$ cat config.mk
export PLATFORM = ihp-sg13g2
export DESIGN_NAME = bf16_round_pack
export DESIGN_NICKNAME = d
export VERILOG_FILES = /design/src/rtl/bf16_pkg.sv /design/src/rtl/bf16_out_fifo.sv /design/src/rtl/bf16_round_pack.sv
export SDC_FILE = /design/constraint.sdc
export NUM_CORES = 1
export LEC_CHECK = 0
export CORE_MARGIN = 20
export CORE_UTILIZATION = 40
export CTS_CLUSTER_DIAMETER = 100
export DETAILED_ROUTE_END_ITERATION = 10
export DONT_BUFFER_PORTS = 1
export SLEW_MARGIN = 40
export SYNTH_ARGS = -nofsm -noshare
export SYNTH_HDL_FRONTEND = slang
export SYNTH_SLANG_ARGS = --single-unit
$ cat constraint.sdc
create_clock -name clock -period 1.3 [get_ports clock]
set_input_delay 0.26 -clock clock [delete_from_list [all_inputs] [get_ports clock]]
set_output_delay 0.26 -clock clock [all_outputs]
set_load 0.02 [all_outputs]
$ cat src/rtl/bf16_pkg.sv
// Shared fp32/bfloat16 constants and the status flag layout for the bf16 output path.
package bf16_pkg;

    localparam int FP32_EXP_W = 8;
    localparam int FP32_MAN_W = 23;
    localparam int BF16_EXP_W = 8;
    localparam int BF16_MAN_W = 7;

    localparam logic [15:0] BF16_QNAN    = 16'h7FC0;
    localparam logic [15:0] BF16_POS_INF = 16'h7F80;
    localparam logic [FP32_EXP_W-1:0] EXP_MAX = '1;

    typedef struct packed {
        logic nan;
        logic overflow;
        logic inexact;
        logic zero;
    } bf16_flags_t;

endpackage

$ cat src/rtl/bf16_out_fifo.sv
// Output FIFO for rounded results; no write-to-read bypass, so a push is visible one cycle later.
// Backpressure: writes while full without a same-cycle read are dropped and reported on wr_drop.
module bf16_out_fifo #(
    parameter int DEPTH = 4,
    parameter int WIDTH = 20
) (
    input  logic                         clock,
    input  logic                         nreset,
    input  logic                         wr_vld,
    input  logic [WIDTH-1:0]             wr_dat,
    output logic                         wr_drop,
    output logic                         rd_vld,
    input  logic                         rd_rdy,
    output logic [WIDTH-1:0]             rd_dat,
    output logic [$clog2(DEPTH+1)-1:0]   level
);
    localparam int PW = $clog2(DEPTH);
    localparam int LW = $clog2(DEPTH+1);

    logic [WIDTH-1:0] mem [DEPTH];
    logic [PW-1:0]    wr_ptr;
    logic [PW-1:0]    rd_ptr;
    logic [LW-1:0]    count;
    logic             full;
    logic             rd_fire;
    logic             wr_ok;

    assign full    = (count == LW'(DEPTH));
    assign rd_vld  = (count != '0);
    assign rd_fire = rd_vld & rd_rdy;
    // A full FIFO still accepts a write when the head leaves in the same cycle.
    assign wr_ok   = wr_vld & (!full | rd_fire);
    assign wr_drop = wr_vld & full & !rd_fire;
    assign rd_dat  = rd_vld ? mem[rd_ptr] : '0;
    assign level   = count;

    always_ff @(posedge clock) begin
        if (wr_ok) begin
            mem[wr_ptr] <= wr_dat;
        end
    end

    always_ff @(posedge clock or negedge nreset) begin
        if (!nreset) begin
            wr_ptr <= '0;
            rd_ptr <= '0;
            count  <= '0;
        end else begin
            if (wr_ok) begin
                wr_ptr <= wr_ptr + PW'(1);
            end
            if (rd_fire) begin
                rd_ptr <= rd_ptr + PW'(1);
            end
            case ({wr_ok, rd_fire})
                2'b10:   count <= count + LW'(1);
                2'b01:   count <= count - LW'(1);
                default: count <= count;
            endcase
        end
    end

endmodule

$ cat src/rtl/bf16_round_pack.sv
// Rounds fp32 adder results to bfloat16 (RNE), flags specials; result reaches out_valid two cycles after in_valid.
// Backpressure: input never stalls; results arriving at a full FIFO are dropped and set sticky overrun.
module bf16_round_pack #(
    parameter int DEPTH = 4,
    parameter bit FTZ   = 1'b1
) (
    input  logic                         clock,
    input  logic                         nreset,
    input  logic                         in_valid,
    input  logic [31:0]                  in_data,
    output logic                         out_valid,
    input  logic                         out_ready,
    output logic [15:0]                  out_data,
    output logic [3:0]                   out_flags,
    output logic                         overrun,
    input  logic                         clear_overrun,
    output logic [$clog2(DEPTH+1)-1:0]   level
);
    import bf16_pkg::*;

    logic [FP32_EXP_W-1:0] exp_f;
    logic [FP32_MAN_W-1:0] man_f;
    logic                  round_up;
    logic [15:0]           rounded;
    logic [15:0]           r_dat;
    bf16_flags_t           r_flags;

    logic                  s1_vld;
    logic [15:0]           s1_dat;
    bf16_flags_t           s1_flags;
    logic                  drop;
    logic [19:0]           fifo_dat;

    assign exp_f = in_data[FP32_MAN_W +: FP32_EXP_W];
    assign man_f = in_data[FP32_MAN_W-1:0];

    always_comb begin
        round_up = in_data[15] & ((|in_data[14:0]) | in_data[16]);
        rounded  = in_data[31:16] + {15'b0, round_up};
        r_dat    = '0;
        r_flags  = '0;
        if (exp_f == EXP_MAX) begin
            if (man_f != '0) begin
                r_dat       = BF16_QNAN;
                r_flags.nan = 1'b1;
            end else begin
                r_dat = {in_data[31], BF16_POS_INF[14:0]};
            end
        end else if (FTZ && exp_f == '0) begin
            r_dat           = {in_data[31], 15'b0};
            r_flags.zero    = 1'b1;
            r_flags.inexact = (man_f != '0);
        end else begin
            // Mantissa carry runs into the exponent; reaching the all-ones exponent means infinity.
            r_dat            = rounded;
            r_flags.inexact  = |in_data[15:0];
            r_flags.overflow = (rounded[BF16_MAN_W +: BF16_EXP_W] == EXP_MAX);
            r_flags.zero     = (rounded[14:0] == '0);
        end
    end

    always_ff @(posedge clock or negedge nreset) begin
        if (!nreset) begin
            s1_vld   <= 1'b0;
            s1_dat   <= '0;
            s1_flags <= '0;
        end else begin
            s1_vld <= in_valid;
            if (in_valid) begin
                s1_dat   <= r_dat;
                s1_flags <= r_flags;
            end
        end
    end

    always_ff @(posedge clock or negedge nreset) begin
        if (!nreset) begin
            overrun <= 1'b0;
        end else if (drop) begin
            overrun <= 1'b1;
        end else if (clear_overrun) begin
            overrun <= 1'b0;
        end
    end

    bf16_out_fifo #(
        .DEPTH (DEPTH),
        .WIDTH (20)
    ) u_fifo (
        .clock   (clock),
        .nreset  (nreset),
        .wr_vld  (s1_vld),
        .wr_dat  ({s1_flags, s1_dat}),
        .wr_drop (drop),
        .rd_vld  (out_valid),
        .rd_rdy  (out_ready),
        .rd_dat  (fifo_dat),
        .level   (level)
    );

    assign out_data  = fifo_dat[15:0];
    assign out_flags = fifo_dat[19:16];

endmodule

Word level (Yosys, flattened, before mapping)
Memories as Yosys holds them, arrays and structs flattened.
Index checks and enable logic that the tools add are counted.
Operators by class
  muxes and demuxes: 14
  bitwise gates (word level): 7
  $add $sub $neg: 5
  reduce and logical (&&, ||, !) cells: 10
  equality and inequality tests: 5
Operators with widths (number)
  16-bit 2-to-1 mux: 3
  23-bit nonzero test: 1
  20-bit 2-to-1 mux: 1
  16-bit by 1-bit adder with 16-bit output: 1
  8-bit equality test (second input constant): 2
  16-bit OR reduction: 1
  15-bit zero test: 1
  15-bit OR reduction: 1
  8-bit zero test: 1
  1-bit 2-to-1 mux: 7
  3-bit one-hot mux with 2 select lines: 1
  1-bit bitwise AND: 5
  2-bit by 1-bit adder with 2-bit output (second input constant): 2
  2-bit nonzero test: 2
  3-bit by 1-bit adder with 3-bit output (second input constant): 1
  3-bit equality test (second input constant): 1
  3-bit 2-to-1 mux: 1
  3-bit nonzero test: 1
  3-bit by 1-bit subtractor with 3-bit output (second input constant): 1
  2-bit by 1-bit equality test with 1-bit output (second input constant): 1
  2-bit equality test (second input constant): 1
  1-bit zero test: 2
  2-bit 2-to-1 mux: 1
  1-bit bitwise OR: 2
Word-level totals
  register bits: 29
  bits of input ports: 37
  output and inout port bits: 25
  word-level logic and storage cells: 52
  memories kept: 1
  memory bits (writable): 80
Memory list
  u_fifo.mem: depth 4, bits a word 20, read ports 1, clocked after Yosys merged registers in 0, wr ports 1, RTL line bf16_out_fifo.sv:20  | logic [WIDTH-1:0] mem [DEPTH];

Longest topological paths before layout
Gate-level depths: netlist (run 1).
  word-level depth: 7
  depth in mapped cells: 7
  mapped depth without buffers: 5

Hierarchy
Synthesis (run 1) repeated with hierarchy kept, for this count alone.
Second synthesis, totals
  cells, all modules: 419
  area, all modules: 9730.4 µm²
By module, submodules not included
  bf16_out_fifo: cells each 269, times used 1, area each 7388.2 µm², sequential area each 4262.0 µm²
  bf16_round_pack: cells each 150, times used 1, area each 2342.2 µm², sequential area each 1077.8 µm²

Worst setup path before layout (run 1)
Ideal clock, no wire load.
  path type: register -> output
  start point: register u_fifo.count[0], in the netlist u_fifo.level[0]
  end point: output out_data[10]
  data required time: 1040 ps
  cell stages (with the launch flop): 8
  path buffers: 3
  path slack: 64 ps
  arrival: 976 ps
  path through: dfrbpq_1 > buf_16 > or2_1 > buf_4 > nor2_1 > inv_1 > buf_1 > and2_1
On the way
  longest elaborated chain between the ends: 2
RTL lines
  from (decl): RTL line bf16_out_fifo.sv:23  | logic [LW-1:0] count;
  from (signal assigned): RTL line bf16_out_fifo.sv:56  | 2'b10: count <= count + LW'(1);
  from (signal assigned): RTL line bf16_out_fifo.sv:57  | 2'b01: count <= count - LW'(1);
  from (signal assigned): RTL line bf16_out_fifo.sv:58  | default: count <= count;
  3-bit nonzero test: RTL line bf16_out_fifo.sv:29  | assign rd_vld = (count != '0);
  net out_valid: RTL line bf16_round_pack.sv:11  | output logic out_valid,
  20-bit 2-to-1 mux: RTL line bf16_out_fifo.sv:34  | assign rd_dat = rd_vld ? mem[rd_ptr] : '0;
  to (decl): RTL line bf16_round_pack.sv:13  | output logic [15:0] out_data,
The timed path passes the listed nets, and every way through them passes these cells.

Worst setup path after layout (run 1)
  start point: register u_fifo.rd_ptr[0]
  end point: output out_data[6]
On the way
  longest elaborated chain between the ends: 2
RTL lines
  from (decl): RTL line bf16_out_fifo.sv:22  | logic [PW-1:0] rd_ptr;
  from (signal assigned): RTL line bf16_out_fifo.sv:53  | rd_ptr <= rd_ptr + PW'(1);
  memory read 4 x 20 bit
  20-bit 2-to-1 mux: RTL line bf16_out_fifo.sv:34
Every way passes these cells.

==> results of run 1 <==
==> state kept, by name, summed over array words and instances (netlist names) <==
| register | cells |
|---|---|
| s1_flags | 4 |
| overrun | 1 |
| s1_vld | 1 |
| u_fifo.level | 3 |
| u_fifo.mem | 80 |
| u_fifo.wr_ptr | 2 |
| u_fifo.rd_ptr | 2 |
| s1_dat | 16 |
==> cell families after synthesis <==
| logic type | after synthesis |
|---|---|
| compound gates | 40 |
| xor+xnor | 12 |
| buf+inv | 46 |
| flops | 109 |
| mux | 103 |
| other cells | 1 |
| simple gates | 119 |
==> per-stage QoR <==
stage / worst slack [ns] / utilization, % / std cells / power [W]
3_5_place_dp: 0.103 / 43.4 / 510 / 0.00988
3_3_place_gp: 0.116 / 43.4 / 510 / 0.00980
4_1_cts: -0.0461 / 47.1 / 536 / 0.0128
5_1_grt: -0.0829 / 47.3 / 539 / 0.0133
2_1_floorplan: 0.0635 / - / 509 / 0.00921
6_report: -0.00937 / 47.3 / 539 / 0.0127
==> per-layer routing <==
layer | vias up | track usage [%] | part of all wire [%]
Metal4 | 4 | 0 | 1.1
Metal5 | - | 0 | 0.053
Metal2 | 1494 | 14.8 | 54
Metal1 | 1786 | - | -
Metal3 | 39 | 9.83 | 45
==> layout make-up <==
class / instances / area (sq um)
clock buffers: 17 / 749
clock inverters: 3 / 16.3
fillers: 1331 / 12500
inverters: 11 / 65.3
multi-input cells: 274 / 3990
flip-flops and latches: 109 / 5350
tie cells: 80 / 581
repair buffers: 45 / 484
==> layout by cell type (no fill, tap or decap), drive strengths merged, types with 6 or more instances in the layout <==
| cell type | count |
|---|---|
| dfrbpq | 109 |
| mux2 | 83 |
| tiehi | 80 |
| buf | 61 |
| and2 | 27 |
| nand2 | 22 |
| mux4 | 20 |
| a21oi | 16 |
| o21ai | 16 |
| inv | 14 |
| nand3 | 10 |
| nor2 | 10 |
| nor3 | 9 |
| and4 | 8 |
| nor4 | 8 |
| xor2 | 7 |
| nand4 | 7 |
| nor2b | 6 |
==> final timing paths <==
path,from,endpoint,slack (ns)
max,u_fifo.rd_ptr[0],out_data[6],-0.009
min,in_valid,s1_flags[1],0.04
max reg2reg,u_fifo.level[1],u_fifo.mem[0][6],0.10
min reg2reg,u_fifo.mem[2][7],u_fifo.mem[2][7],0.32
max in group asynchronous,nreset,s1_dat[1],1.21
min in group asynchronous,nreset,s1_dat[14],0.06
==> report_power, final <==
group	internal [W]	switching (W)
clock	0.00185	0.000920
combinational	0.00205	0.00143
sequential	0.00603	0.000436
total	0.00993	0.00279
==> repair_timing <==
| item | 4_1_cts | 5_1_grt |
|---|---|---|
| setup buffers | 5 | 3 |
| pin swaps | 1 | 0 |
| endpoints found under the setup margin | 21 | 39 |
| resized for setup | 22 | 6 |
| endpoints found under the hold margin | 1 | 0 |
| gates cloned | 0 | 0 |
| hold buffers | 1 | 0 |
==> worst reg2reg max path: stages, from the launching register on <==
cell      delay, ns
dfrbpq_2       0.19
or2_1          0.09
buf_1          0.10
o21ai_1        0.12
buf_1          0.11
nor3_2         0.10
buf_2          0.18
mux2_1         0.19
==> flow_summary.ini, run 1 <==
[yosys]
synthSimpleGateAreaFrac_pct = 11.3
ys.flop_type = dfrbpq_1
seq_area_frac_synth_pct = 53.9
synth_compound_area_share_pct = 3.92
synth_warnings = 1
synthCells = 430
synth.largest_area_cell = dfrbpq_1
synthXorXnorAreaFrac_pct = 1.76
synthMuxAreaShare_pct = 22.9
synthTopCellsByArea = dfrbpq_1 (54%), mux2_1 (15%), mux4_1 (7.7%)
synth.avg_cell_area_sq_um = 23.0
ys_ff_latch = 109
yosysMostFrequentCell = dfrbpq_1
synth_comb_area_leader = multiplexers
synth_cell_type_count = 30
syn_area_sq_mm = 0.00990
synthDominantCellAreaShare_pct = 53.9
ys_top_cells_by_count = dfrbpq_1 (109), mux2_1 (83), and2_1 (27)

[timing]
fin_skew_ns = 0.00420
hold_violations = 0
drv_fanout = 1
final.setup.worst_slack_ns = -0.00937
fin_setup_tns_ns = -0.0359
rsz0062_at_grt = true
final-setup-viol-count = 5
fin_hold_ws_ns = 0.0367
min_period_ns = 1.31
drv_slew = 0
worst_slew_margin_rel_pct = 88.5
fmax_mhz = 764
worst_pin_slew_ns = 0.289
period_share_pct = 101

[critical_path]
crit_chain = buf_8, mux4_1, and2_2
path_buf_inv = 1
critPathCaptureType = output port
crit_path_top_delay_cell = mux4_1
cp_num_cells = 3
required_ns = 1.04
cp_max_fo = 8
arrival_ns = 1.05
rr_worst_depth = 7
crit_type = reg2out
startpoint_type = register
crit_family = multiplexers
cpPeakStageDelay_ns = 0.25

[finish]
area_delta_synth_final_pct = 13.4
nets = 575
final_cell_area_sq_mm = 0.0112
drive_above_1_share_pct = 10.9
num_antenna_cells = 0

[power]
p_per_area_mw_per_mm2 = 1130
cellLeakagePower_nw = 854
ir_worst_vdd_uv = 11000

[outcome]
status = finished with violations
violations = fanout limit, setup timing

[detailed_routing]
drt_pre_antenna_iters = 4
drtAntennaViolNets = 0
drcViolationCount = 0
metal3_length_um = 7650
drtIter0Drc = 129
wl_per_cell_um = 31.5
viasPerCell = 6.17
wl_metal4_um = 181
wirelength_metal2_um = 9110
vias = 3323
wirelength_um = 17000

[global_routing]
antenna_found_initial = 0
grt_pass1_wl_um = 26100
gr-total-overflow = 0
grt_usage_pct = 6.02
grt_pass1_vias = 3621
grt_max_degree = 30

[floorplan]
core_area_sq_mm = 0.0237
dieArea_sq_mm = 0.0389
fp.dieH_um = 197
taps = 0
rows = 40
ioPinCount = 62
die_w_um = 197
initial_utilization_pct = 41.7

[clock_tree]
numCtsBuffers = 17
clk_pin_slew_ns = 0.03
htree_num_levels = 4
clkSinkCount = 109
clk_root_buffer_cell = buf_8
insertion_delay_ns = 0.30
cts_tree = done
clockBufferDepth = 2

[placement]
routabilityCongestion = 0.510
place_area_sq_mm = 0.0103
dp_hpwl_um = 13300
portBuffers = 0

[worst_hold_path]
hold_depth = 1
hp-class = in2reg

[job]
max_cap_violations = 0
Power figures use the tool's default switching activity.
==> inputs of run 2 (changes only) <==
- clock period: 1.3 -> 1.33 ns (I/O delays scaled with it)
==> flow_summary.ini, run 2 (same netlist as run 1, synthesis figures left out) <==
[critical_path]
timing.rr.end = u_fifo.mem[3][13]
ff2ff_setup_slack_ns = 0.10
crit_type = reg2out
worstReg2RegStart = u_fifo.level[2]
rr_worst_depth = 5
required_ns = 1.06
critPathCaptureType = output port
arrival_ns = 1.06
startpoint_type = register
startpoint = u_fifo.rd_ptr[0]
cp_max_fo = 5
critical_path.endpoint = out_flags[1]

[placement]
routabilityCongestion = 0.508
place_area_sq_mm = 0.0103
portBuffers = 0
dp_hpwl_um = 13300
dp_slack_ns = 0.0977

[finish]
final_cell_area_sq_mm = 0.0113
multi_input_area_sq_mm = 0.00399
drive_above_1_share_pct = 11.9
nets = 572
layout_commonest_cell = dfrbpq_1
reg_top3 = u_fifo.mem x80, s1_dat x16, s1_flags x4
regMostFlops = u_fifo.mem
largest_reg_flops = 80
num_antenna_cells = 0
fillers = 1311
area_delta_synth_final_pct = 13.8
seq_area_sq_mm = 0.00535
final_cell_mix = dfrbpq_1 (106), mux2_1 (83), tiehi (80), nand2_1 (22), buf_1 (21)

[power]
p_per_area_mw_per_mm2 = 1110
cellLeakagePower_nw = 857
ir_worst_vdd_uv = 6620
total_power_w = 0.0125

[clock_tree]
clockBufferDepth = 2
htree_num_levels = 4
clk_pin_slew_ns = 0.03
clkSinkCount = 109
insertion_delay_ns = 0.30
numCtsBuffers = 17
clk_root_buffer_cell = buf_8
cts_tree = done

[timing]
drv_slew = 0
period_share_pct = 99.3
fmax_mhz = 757
final-setup-viol-count = 0
rsz0062_at_grt = true
worst_slew_margin_rel_pct = 89.5
hold_violations = 0
drv_fanout = 1
fin_setup_tns_ns = 0
final.setup.worst_slack_ns = 0.00877
min_period_ns = 1.32
worst_pin_slew_ns = 0.264
fin_skew_ns = 0.00375

[outcome]
violations = fanout limit
status = finished with violations

[floorplan]
rows = 40
core_area_sq_mm = 0.0237
dieArea_sq_mm = 0.0389
initial_utilization_pct = 41.7
die_w_um = 197
ioPinCount = 62
fp.dieH_um = 197
taps = 0

[global_routing]
grt_max_degree = 30
grt_pass1_wl_um = 26500
antenna_found_initial = 0
grt_usage_pct = 6.10
gr-total-overflow = 0
grt_pass1_vias = 3696

[detailed_routing]
wirelength_um = 17200
drtIter0Drc = 139
drcViolationCount = 0
drtAntennaViolNets = 0
metal3_length_um = 7500
vias = 3321
wl_metal4_um = 303
viasPerCell = 6.20
wl_per_cell_um = 32.1
wirelength_metal2_um = 9380
drt_pre_antenna_iters = 4

[worst_hold_path]
min_from = in_valid
hp-class = in2reg

[job]
max_cap_violations = 0
run 2: where the power goes:
group / total [W] / internal [W] / switching (W)
registers: 0.00633 / 0.00590 / 0.000434
clock network: 0.00271 / 0.00181 / 0.000900
logic: 0.00349 / 0.00208 / 0.00142
run 2: final cells by class:
cell class	count	share of cell area, %
Clock inverter	3	0.145
Tie cell	80	5.15
Sequential cell	109	47.4
Timing Repair Buffer	42	4.64
Multi-Input combinational cell	274	35.4
Inverter	11	0.580
Clock buffer	17	6.65
run 2: how the worst min path moves through the flow:
stage | to | slack, ns | depth (start not counted)
final | s1_dat[14] | 0.04 | 1
after detailed placement | s1_vld | 0.30 | 0
after global routing | s1_flags[1] | 0.02 | 1
after floorplan | s1_dat[11] | 0.29 | 2
after CTS | s1_flags[1] | 0.03 | 1
after global placement | s1_vld | 0.30 | 0
run 2: worst max-delay path, stage by stage (launching register included):
cell      delay, ns
dfrbpq_2       0.23
buf_4          0.15
mux4_1         0.23
and2_2         0.14
run 2: repair_timing:
item | 4_1_cts | 5_1_grt
gates resized for setup | 24 | 14
endpoints found under the setup margin | 21 | 55
endpoints found under the hold margin | 1 | 0
pin swaps | 2 | 3
setup buffers | 2 | 5
hold buffers | 1 | 0
run 2: per-layer routing:
layer	vias to the layer above	share of wire [%]	track usage, %
Metal1	1784	-	-
Metal2	1498	55	15.3
Metal3	39	44	9.73
Metal4	0	1.8	0
Metal5	-	0	0
run 2: stage by stage:
| stage | hold WS (ns) | utilization (%) | cells |
|---|---|---|---|
| after global placement | 0.303 | 43.3 | 508 |
| after CTS | 0.0301 | 46.9 | 531 |
| after floorplan | 0.292 | - | 509 |
| after global routing | 0.0166 | 47.5 | 536 |
| final | 0.0428 | 47.5 | 536 |
| after detailed placement | 0.303 | 43.3 | 508 |
